### config.mk
export PLATFORM = asap7
export DESIGN_NAME = gray_conv_arbiter
export DESIGN_NICKNAME = d
export VERILOG_FILES = /design/src/rtl/gray_pkg.sv /design/src/rtl/gray2bin.sv /design/src/rtl/rr_arbiter.sv /design/src/rtl/gray_conv_arbiter.sv
export SDC_FILE = /design/constraint.sdc
export NUM_CORES = 1
export LEC_CHECK = 0
export BUFFER_PORTS_ARGS = -buffer_cell BUFx2_ASAP7_75t_R
export CORE_AREA = 0.8 0.8 8.5 8.7
export CORNER = TC
export CTS_BUF_LIST = BUFx8_ASAP7_75t_R
export DETAILED_ROUTE_END_ITERATION = 10
export DIE_AREA = 0 0 9.3 9.5
export PLACE_DENSITY_LB_ADDON = 0.12
export SYNTH_ARGS = -nofsm -noshare
export SYNTH_HDL_FRONTEND = slang
export SYNTH_SLANG_ARGS = --single-unit
### constraint.sdc
# times in ps, capacitances in fF
create_clock -name clk -period 380 [get_ports clk]
set_input_delay 76 -clock clk [delete_from_list [all_inputs] [get_ports clk]]
set_output_delay 76 -clock clk [all_outputs]
set_load 2 [all_outputs]
### src/rtl/gray_pkg.sv
// Shared types and helpers for the shared Gray-to-binary converter arbiter.
// Builds with or without GRAY_CONV_ARB_CNT_EN; nothing in this package depends on it.
package gray_pkg;

  localparam int CNT_W = 16;

  typedef enum logic {EMPTY, FULL} arb_state_t;

  // Index width that never collapses to zero bits, even for a single requester
  function automatic int id_width(input int n);
    return (n <= 2) ? 1 : $clog2(n);
  endfunction

endpackage

### src/rtl/gray2bin.sv
// Combinational Gray-to-binary converter: bin[k] is the XOR of gray[SIZE-1:k].
module gray2bin #(
  parameter int SIZE = 8
) (
  input  logic [SIZE-1:0] gray,
  output logic [SIZE-1:0] bin
);

  always_comb begin
    bin = '0;
    for (int k = 0; k < SIZE; k++) begin
      bin[k] = ^(gray >> k);
    end
  end

endmodule

### src/rtl/rr_arbiter.sv
// Round-robin grant picker: the first asserted request at or after ptr, wrapping modulo N.
// Outputs a one-hot grant and the matching index; both are zero when nothing requests.
module rr_arbiter import gray_pkg::*; #(
  parameter  int N  = 4,
  localparam int IW = id_width(N)
) (
  input  logic [N-1:0]  req,
  input  logic [IW-1:0] ptr,
  output logic [N-1:0]  gnt,
  output logic [IW-1:0] idx
);

  logic found;

  always_comb begin
    gnt   = '0;
    idx   = '0;
    found = 1'b0;
    for (int k = 0; k < N; k++) begin
      if (!found && req[(int'(ptr) + k) % N]) begin
        found                    = 1'b1;
        gnt[(int'(ptr) + k) % N] = 1'b1;
        idx                      = IW'((int'(ptr) + k) % N);
      end
    end
  end

endmodule

### src/rtl/gray_conv_arbiter.sv
// One gray2bin converter shared by NREQ requesters behind a round-robin arbiter and a single response register.
// Define GRAY_CONV_ARB_CNT_EN to add the rsp_count completed-transfer counter output.
module gray_conv_arbiter import gray_pkg::*; #(
  parameter  int SIZE = 8,
  parameter  int NREQ = 4,
  localparam int IDW  = id_width(NREQ)
) (
  input  logic                 clk,
  input  logic                 rst_n,
  input  logic [NREQ-1:0]      req_valid,
  input  logic [NREQ*SIZE-1:0] req_gray,
  output logic [NREQ-1:0]      req_ready,
  output logic                 rsp_valid,
  output logic [SIZE-1:0]      rsp_bin,
  output logic [IDW-1:0]       rsp_id,
  input  logic                 rsp_ready
`ifdef GRAY_CONV_ARB_CNT_EN
  ,
  output logic [CNT_W-1:0]     rsp_count
`endif
);

  arb_state_t       state_q, state_d;
  logic [IDW-1:0]   ptr_q;
  logic [NREQ-1:0]  gnt;
  logic [IDW-1:0]   gnt_idx;
  logic             out_free;
  logic             xfer;
  logic [SIZE-1:0]  gray_p0, bin_p0;
  logic [SIZE-1:0]  bin_p1;
  logic [IDW-1:0]   id_p1;
  logic             vld_p1;

  // Stage p0: arbitration and conversion of the granted operand
  rr_arbiter #(.N(NREQ)) u_rr (
    .req (req_valid),
    .ptr (ptr_q),
    .gnt (gnt),
    .idx (gnt_idx)
  );

  assign vld_p1    = (state_q == FULL);
  assign out_free  = !vld_p1 || rsp_ready;
  assign req_ready = (out_free && rst_n) ? gnt : '0;
  assign xfer      = |(req_valid & req_ready);
  assign gray_p0   = req_gray[int'(gnt_idx)*SIZE +: SIZE];

  gray2bin #(.SIZE(SIZE)) u_conv (
    .gray (gray_p0),
    .bin  (bin_p0)
  );

  always_comb begin
    state_d = state_q;
    if (xfer)           state_d = FULL;
    else if (rsp_ready) state_d = EMPTY;
  end

  // Stage p1: response register, loaded only on an accepted request
  always_ff @(posedge clk or negedge rst_n) begin
    if (!rst_n) begin
      state_q <= EMPTY;
      ptr_q   <= '0;
      bin_p1  <= '0;
      id_p1   <= '0;
    end else begin
      state_q <= state_d;
      if (xfer) begin
        bin_p1 <= bin_p0;
        id_p1  <= gnt_idx;
        ptr_q  <= (int'(gnt_idx) == NREQ-1) ? '0 : gnt_idx + IDW'(1);
      end
    end
  end

  assign rsp_valid = vld_p1;
  assign rsp_bin   = bin_p1;
  assign rsp_id    = id_p1;

`ifdef GRAY_CONV_ARB_CNT_EN
  logic [CNT_W-1:0] cnt_q;

  always_ff @(posedge clk or negedge rst_n) begin
    if (!rst_n)    cnt_q <= '0;
    else if (xfer) cnt_q <= cnt_q + CNT_W'(1);
  end

  assign rsp_count = cnt_q;
`endif

endmodule

* Yosys cells after proc, flatten, opt, wreduce, memory -nomap -nowiden *
Cells that the tools add are included.

storage, ports and cells
  register bits after elaboration = 13
  output and inout bits = 15
  logic and storage cells = 85

cells by class
  add/subtract/negate cells = 4
  order comparisons = 8
  equality and inequality tests = 1
  shift operators = 1
  mux-type cells = 34
  bitwise gates (word level) = 7
  reductions and logical operators = 26

operators by type and width
  cell                                                                                 number
  8-bit parity                                                                         8
  32-bit by 6-bit indexed part select with 8-bit output                                1
  4-bit 2-to-1 mux                                                                     5
  1-bit 2-to-1 mux                                                                     16
  3-bit by 4-bit < comparator with 1-bit output, second input constant                 3
  4-bit OR                                                                             3
  2-bit 2-to-1 mux                                                                     5
  3-bit by 1-bit greater-or-equal comparator with 1-bit output, second input constant  3
  1-bit binary-select mux with 2-bit select                                            4
  1-bit demux with 2-bit select                                                        4
  1-bit logical AND                                                                    8
  2-bit OR reduction                                                                   3
  2-bit by 1-bit adder with 2-bit output, second input constant                        2
  2-bit adder, second input constant                                                   2
  4-bit bitwise AND                                                                    1
  1-bit zero test                                                                      4
  4-bit OR reduction                                                                   1
  1-bit bitwise AND, first input constant                                              3
  2-bit by 3-bit < comparator with 1-bit output, second input constant                 1
  2-bit by 1-bit == test with 1-bit output, second input constant                      1
  2-bit by 1-bit greater-or-equal comparator with 1-bit output, second input constant  1
  2-bit nonzero test                                                                   1
  1-bit logical OR                                                                     1

* Longest topological paths before layout *
Gate-level depths: netlist (run 1).

  word-level depth = 18
  mapped depth = 11

* Cells and area by module *
From an unflattened synthesis (run 1), not the netlist that was laid out.

unflattened totals
  cells, all modules = 167
  area total of the unflattened synthesis = 19.887 µm²

modules (own cells, without submodules)
  module             times used  cells an instance  area each (µm²)
  gray_conv_arbiter  1           126                14.667
  rr_arbiter         1           28                 3.164
  gray2bin           1           13                 2.056

* Worst setup path after synthesis (run 1) *
No wires, ideal clock.

  path kind = input -> register
  start point = in req_valid[1]
  end point = reg bin_p1[0], in the netlist rsp_bin[0]
  library setup time = 19.2 ps
  arrival time = 366.2 ps
  path slack = -5.4 ps
  cell stages on the path = 10
  cells stage by stage = INVx1 > OA211x2 > BUFx6f > OAI21x1 > BUFx6f > AOI211x1 > OA211x2 > OR4x2 > AOI22x1 > OA31x2

between the ends
  cells in the longest elaborated chain, start to end = 15

RTL lines
  item                                                                                line                     text
  from (decl)                                                                         gray_conv_arbiter.sv:10  input logic [NREQ-1:0] req_valid,
  branches (longest 15 deep; another with 1-bit binary-select mux with 2-bit select)  --
  to (signal assigned)                                                                gray_conv_arbiter.sv:69  bin_p1 <= bin_p0;
  to (decl)                                                                           gray_conv_arbiter.sv:30  logic [SIZE-1:0] bin_p1;

Several ways; the timed one is not identified. The select of a mux whose other input is x is not followed.
A chain may end at the register's enable or synchronous reset.

* Worst setup path in the final report (run 1) *
  start point = reg ptr_q[1]
  end point = reg bin_p1[0], in the netlist rsp_bin[0]

between the ends
  cells in the longest elaborated chain, start to end = 16

RTL lines
  item                                                                                                                                                 line                                                  text
  from (decl)                                                                                                                                          gray_conv_arbiter.sv:24                               logic [IDW-1:0] ptr_q;
  from (signal assigned)                                                                                                                               gray_conv_arbiter.sv:71                               ptr_q <= (int'(gnt_idx) == NREQ-1) ? '0 : gnt_idx + IDW'(1);
  2-bit by 1-bit adder with 2-bit output                                                                                                               rr_arbiter.sv:20, rr_arbiter.sv:22, rr_arbiter.sv:23
  2-bit OR reduction (no source line)                                                                                                                  --
  1-bit bitwise AND (no source line)                                                                                                                   --
  3-bit by 4-bit < comparator with 1-bit output (not written as such) or 3-bit by 1-bit greater-or-equal comparator with 1-bit output (tied branches)  rr_arbiter.sv:22                                      gnt[(int'(ptr) + k) % N] = 1'b1;
  1-bit logical AND (not written as such)                                                                                                              rr_arbiter.sv:22
  1-bit 2-to-1 mux (not written as such)                                                                                                               rr_arbiter.sv:22
  1-bit demux with 2-bit select                                                                                                                        rr_arbiter.sv:22
  4-bit OR (no source line)                                                                                                                            --
  4-bit 2-to-1 mux                                                                                                                                     rr_arbiter.sv:20                                      if (!found && req[(int'(ptr) + k) % N]) begin
  4-bit OR (no source line)                                                                                                                            --
  4-bit 2-to-1 mux                                                                                                                                     rr_arbiter.sv:20
  4-bit OR (no source line)                                                                                                                            --
  4-bit 2-to-1 mux                                                                                                                                     rr_arbiter.sv:20
  4-bit 2-to-1 mux                                                                                                                                     gray_conv_arbiter.sv:44                               assign req_ready = (out_free && rst_n) ? gnt : '0;
  4-bit bitwise AND                                                                                                                                    gray_conv_arbiter.sv:45                               assign xfer = |(req_valid & req_ready);
  4-bit OR reduction                                                                                                                                   gray_conv_arbiter.sv:45

Several ways; a longest one is shown, not always the timed one. The select of a mux whose other input is x is not followed.

==> flow_metrics.env, run 1 <==
export IMPL_tritoncts="done"
export IMPL_ys_types=34
export IMPL_wl_um=505
export IMPL_tns_ps=-12.0
export IMPL_coreArea_um2=60.0
export IMPL_multi_input_area_um2=18.6
export IMPL_syn_area_um2=25.8
export IMPL_num_vias=2121
export IMPL_htreeDepth=1
export IMPL_die_w_um=9.30
export IMPL_rsz0062_at_grt="true"
export IMPL_cellInternalPower_w=0.000358
export IMPL_gp_congestion=0.541
export IMPL_synth_top_flop_cell="DFFASRHQNx1"
export IMPL_hpwl_um=429
export IMPL_hold_viol_final=0
export IMPL_synth_yosys_seq_area_share_pct=19.1
export IMPL_drt_iter0_markers=29
export IMPL_finalSetupViolCount=3
export IMPL_switching_share_pct=41.5
export IMPL_dpl_cell_area_um2=34.2
export IMPL_crit_path_end_kind="flop"
export IMPL_ant_nets=0
export IMPL_area_sequential_um2=4.93
export IMPL_place_ws_ps=-24.8
export IMPL_max_freq_mhz=2590
export IMPL_clk_latency_ps=43
export IMPL_worstSetupPathType="flop to flop"
export IMPL_layout_setup_ws_ps=-5.99
export IMPL_fin_area_um2=35.9
export IMPL_firstDrtPassIters=2
export IMPL_grt_pass1_vias=2126
export IMPL_diodes=0
export IMPL_maxSlewViolCount=0
export IMPL_outcome="finished, violations left"
export IMPL_final_cell_count_no_fill=334
export IMPL_grt_first_pass_wirelength_um=871
export IMPL_postSynthCellCount=177
export IMPL_cts_sinks=13
export IMPL_crit_path_max_fanout=6
export IMPL_synth_seq_cells=13
export IMPL_ctsHoldBuffers=0
export IMPL_synthArstFlopShare_pct=100
export IMPL_numCtsBuffers=3
export IMPL_clock_root_buffer="BUFx8"
export IMPL_final_nets=316
export IMPL_comb_power_share_pct=79.8
export IMPL_critPathBufInv=3
export IMPL_clock_skew_ps=1.22
export IMPL_die_height_um=9.50
export IMPL_hold_class="input port to asynchronous set/reset pin"
export IMPL_nFillCells=370
export IMPL_power_switching_w=0.000254
export IMPL_violations="setup timing"
export IMPL_via_per_inst=6.35
export IMPL_portBuffers=53
export IMPL_die_area_um2=88.4
export IMPL_grt_overflow=0
export IMPL_crit_path_top_delay_cell="DFFASRHQNx1"
export IMPL_cap_violations=0
export IMPL_p_leak_nw=26.6
export IMPL_timing_final_crit_share_pct=102
export IMPL_path_clk_slew_ps=12
export IMPL_avgRoutedWirePerCell_um=1.51
export IMPL_layout_min_cycle_time_ps=386
export IMPL_crit_arrival_ps=412
export IMPL_vdd_drop_max_mv=3.22
export IMPL_clock_path_buffers=2
export IMPL_route_detailed_drc=0
export IMPL_yosysWarningCount=1
export IMPL_rows=29
export IMPL_p_clk_share_pct=6.7
export IMPL_crit_chain="BUFx6f -> AND2x4 -> AO21x1 -> AO221x1 -> BUFx3 -> BUFx6f -> AOI211x1 -> AO211x2 -> AO22x2 -> AND4x2 -> OA31x2"
export IMPL_worstPathRequired_ps=406
export IMPL_power_density_nw_per_um2=17100
export IMPL_cp_top_family="compound AO/OA/AOI/OAI gates"
export IMPL_grt_max_degree=19
export IMPL_timing_slew_headroom_pct=81.2
export IMPL_p_seq_share_pct=13.5
export IMPL_syn2layout_area_growth_pct=38.8
export IMPL_tightest_slew_ps=60.0
export IMPL_startpoint_type="flop"
export IMPL_slowest_delay_ps=60
export IMPL_cp_common_cell="BUFx6f"
export IMPL_start_util_pct=43.0
export IMPL_synth_area_per_cell_um2=0.146
export IMPL_gr_usage_all_layers_pct=7.39
export IMPL_drive_gt1_share_pct=63.4
export IMPL_dpl_cell_count=322
export IMPL_io_pins=54
==> synthesized netlist by cell type (5+ instances only) <==
library cell	count	share of area, %
AND2x2	8	2.7
OA21x2	8	3.2
AND3x1	5	1.7
OAI21x1	5	2.3
BUFx3	5	1.7
AOI211x1	13	8.8
OA211x2	24	11
DFFASRHQNx1	13	19
AO21x1	6	2.0
INVx1	17	2.9
NAND2x1	5	1.7
AO211x2	23	21
AOI22x1	5	2.8
==> sequential cells by signal (all words and copies together), names as in the netlist <==
signal / cells
rsp_bin: 8
ptr_q: 2
rsp_id: 2
rsp_valid: 1
==> placed cells by master, fill, tap and decap left out, types with 6 or more instances in the layout <==
cell type    netlist  routed
AND2x2             8       6
AO211x2           23      23
AO21x1             6       6
AOI211x1          13      13
BUFx2              3      51
BUFx3              5      34
BUFx6f             4      12
DFFASRHQNx1       13      13
INVx1             17      17
OA211x2           24      24
OA21x2             8       8
TIEHIx1            1      13
==> logic make-up after synthesis <==
kind of cell	after synthesis	synth area share, %
AOI/OAI and AO/OA	98	59.4
and+or+nand+nor	32	11.7
DFF	13	19.1
other	1	0.169
buffers and inverters	32	9.03
xor gates and xnor gates	1	0.621
==> stage by stage <==
step                power, W  hold slack (ps)  utilization [%]
floorplan           0.000442             54.8                -
global placement    0.000540             58.0             56.9
detailed placement  0.000543             58.5             56.9
CTS                 0.000610             37.7             59.4
global route        0.000640             38.9             59.7
finish              0.000612             36.3             59.7
==> final timing paths <==
path / from / to / slack, ps / cells after the start
max: ptr_q[1] / rsp_bin[0] / -6 / 11
min: rst_n / rsp_id[0] / 36 / 1
max reg2reg: ptr_q[1] / rsp_bin[0] / -6 / 11
min reg2reg: rsp_id[1] / rsp_id[1] / 59 / 1
max in group asynchronous: rst_n / rsp_bin[7] / 328 / 1
min in group clk: rsp_ready / rsp_valid / 44 / 2
==> power by group through the flow <==
stage | combinational (W) | clock [W] | sequential (W)
after floorplan | 0.000361 | 0 | 0.0000816
after global placement | 0.000457 | 0 | 0.0000835
after detailed placement | 0.000459 | 0 | 0.0000835
after CTS | 0.000486 | 0.0000415 | 0.0000829
after global routing | 0.000513 | 0.0000428 | 0.0000844
final | 0.000489 | 0.0000410 | 0.0000828
==> cell type report <==
class / instances / area share (%)
multi-input combinational: 131 / 52.0
timing repair buffer: 98 / 24.3
clock inverter: 1 / 0.122
clock buffer: 3 / 1.46
tie: 13 / 1.59
inverter: 17 / 2.11
sequential: 13 / 13.7
tap: 58 / 4.72
==> per-layer routing <==
metal,GRT usage [%],share of wire [%],wire length (um)
M6,0,0,0
M2,15.4,40,202
M5,2.34,3.6,18
M3,15.8,49,246
M4,2.12,7.3,37
M7,0,0,0
==> repair_timing <==
| item | CTS | global route |
|---|---|---|
| gates cloned | 1 | 0 |
| resized for setup | 6 | 1 |
| hold endpoints to repair | 0 | 0 |
| pin swaps | 7 | 2 |
| setup endpoints to repair | 5 | 7 |
| setup buffers | 6 | 1 |
Power figures use the tool's default switching activity.
==> inputs of run 2 (changes only) <==
- CTS_BUF_LIST: BUFx8_ASAP7_75t_R -> unset
==> run 2 against run 1 <==
  * The run still ends with setup timing unresolved
  * Critical path type unchanged
  * Largest power group unchanged
  * Largest cell class unchanged
  * Critical endpoint unchanged
  * Combinational power is essentially flat
  * Maximum frequency decreased by 0.26%
  * Flip-flop and latch count unchanged
==> flow_metrics.env, run 2 (same netlist as run 1, synthesis figures left out) <==
export IMPL_hpwl_um=429
export IMPL_via_per_inst=6.41
export IMPL_hold_viol_final=0
export IMPL_avgRoutedWirePerCell_um=1.50
export IMPL_worstPathRequired_ps=406
export IMPL_clk_latency_ps=41
export IMPL_die_w_um=9.30
export IMPL_gp_congestion=0.541
export IMPL_clock_root_buffer="BUFx2"
export IMPL_tns_ps=-17.5
export IMPL_timing_slew_headroom_pct=81.1
export IMPL_ant_nets=0
export IMPL_rr_worst_depth=11
export IMPL_wl_um=502
export IMPL_coreArea_um2=60.0
export IMPL_drt_iter0_markers=42
export IMPL_crit_path_max_fanout=6
export IMPL_diodes=0
export IMPL_num_vias=2140
export IMPL_r2r_slack_ps=-7
export IMPL_layout_setup_ws_ps=-7.00
export IMPL_p_leak_nw=25.9
export IMPL_final_cell_count_no_fill=334
export IMPL_startpoint_type="flop"
export IMPL_r2r_start="ptr_q[1]"
export IMPL_largest_register_ffs=8
export IMPL_grt_pass1_vias=2101
export IMPL_die_area_um2=88.4
export IMPL_whs_ps=33.2
export IMPL_portBuffers=53
export IMPL_grt_max_degree=19
export IMPL_cap_violations=0
export IMPL_maxSlewViolCount=0
export IMPL_finalSetupViolCount=3
export IMPL_drive_gt1_share_pct=63.8
export IMPL_dpl_cell_area_um2=34.2
export IMPL_final_cell_mix="BUFx2 (55), BUFx3 (35), OA211x2 (24)"
export IMPL_violations="setup timing"
export IMPL_tightest_slew_ps=60.3
export IMPL_fin_area_um2=35.5
export IMPL_hold_class="input port to asynchronous set/reset pin"
export IMPL_tritoncts="done"
export IMPL_start_util_pct=43.0
export IMPL_io_pins=54
export IMPL_grt_overflow=0
export IMPL_power_density_nw_per_um2=16700
export IMPL_layout_min_cycle_time_ps=387
export IMPL_timing_rr_end="rsp_bin[0]"
export IMPL_clock_skew_ps=2.57
export IMPL_cts_sinks=13
export IMPL_fin_util_pct=59.1
export IMPL_rsz0062_at_grt="true"
export IMPL_numCtsBuffers=3
export IMPL_firstDrtPassIters=4
export IMPL_crit_path_end_kind="flop"
export IMPL_dpl_cell_count=322
export IMPL_nFillCells=366
export IMPL_layout_commonest_cell="BUFx2"
export IMPL_crit_arrival_ps=413
export IMPL_path_clk_slew_ps=23
export IMPL_grt_first_pass_wirelength_um=857
export IMPL_timing_final_crit_share_pct=102
export IMPL_max_freq_mhz=2580
export IMPL_rows=29
export IMPL_syn2layout_area_growth_pct=37.3
export IMPL_route_detailed_drc=0
export IMPL_htreeDepth=1
export IMPL_final_nets=316
export IMPL_gr_usage_all_layers_pct=7.24
export IMPL_vdd_drop_max_mv=3.03
export IMPL_worstSetupPathType="flop to flop"
export IMPL_die_height_um=9.50
export IMPL_outcome="finished, violations left"
export IMPL_clock_path_buffers=2
==> run 2: where the power goes <==
group / leakage [nW] / switching (W) / internal, W
Sequential: 2.37 / 0.0000109 / 0.0000714
Combinational: 23.3 / 0.000229 / 0.000259
Clock: 0.273 / 0.0000127 / 0.0000107
Total: 25.9 / 0.000252 / 0.000341
==> run 2: what timing repair did <==
item,CTS,global route
gates cloned,1,0
endpoints found under the setup margin,5,7
resized for setup,5,1
pin swaps,7,2
hold buffers,0,0
setup buffers,4,3
==> run 2: area by class of cell <==
class	count	area, um2	area share (%)
clock buffer	4	0.292	0.822
multi-input combinational	131	18.6	52.4
tap	58	1.69	4.77
sequential	13	4.93	13.9
timing repair buffer	98	8.65	24.4
inverter	17	0.758	2.14
tie	13	0.569	1.60
==> run 2: layer usage <==
metal | wire length [um] | vias to the layer above | global-route usage [%] | part of all wire, %
M1 | - | 883 | - | -
M2 | 205 | 1139 | 15.3 | 41
M3 | 245 | 94 | 15.4 | 49
M4 | 35 | 24 | 2.12 | 7.0
M5 | 16 | 0 | 2.05 | 3.2
M6 | 0 | 0 | 0 | 0
M7 | 0 | - | 0 | 0
==> run 2: metrics by stage <==
step | setup slack [ps] | power, W
floorplan | 0.277 | 0.000442
global placement | -21.7 | 0.000540
detailed placement | -24.8 | 0.000543
CTS | -6.03 | 0.000585
global route | -15.5 | 0.000620
finish | -7.00 | 0.000594
==> run 2: worst max path at each step <==
stage                      start  depth (start not counted)    endpoint
detailed placement  req_valid[1]                         10  rsp_bin[0]
finish                  ptr_q[1]                         11  rsp_bin[0]
global route            ptr_q[1]                         11  rsp_bin[0]
global placement    req_valid[1]                         10  rsp_bin[0]
CTS                     ptr_q[1]                         11  rsp_bin[0]
floorplan           req_valid[1]                         10  rsp_bin[0]
==> run 2: worst max-delay path, stage by stage, from the launching register on <==
cell and delay, ps:
DFFASRHQNx1 63, BUFx6f 24, AND2x4 20, AO21x1 25, AO221x1 41, BUFx3 30, BUFx6f 19, AOI211x1 19
AO211x2 36, AO22x2 30, AND4x2 35, OA31x2 26
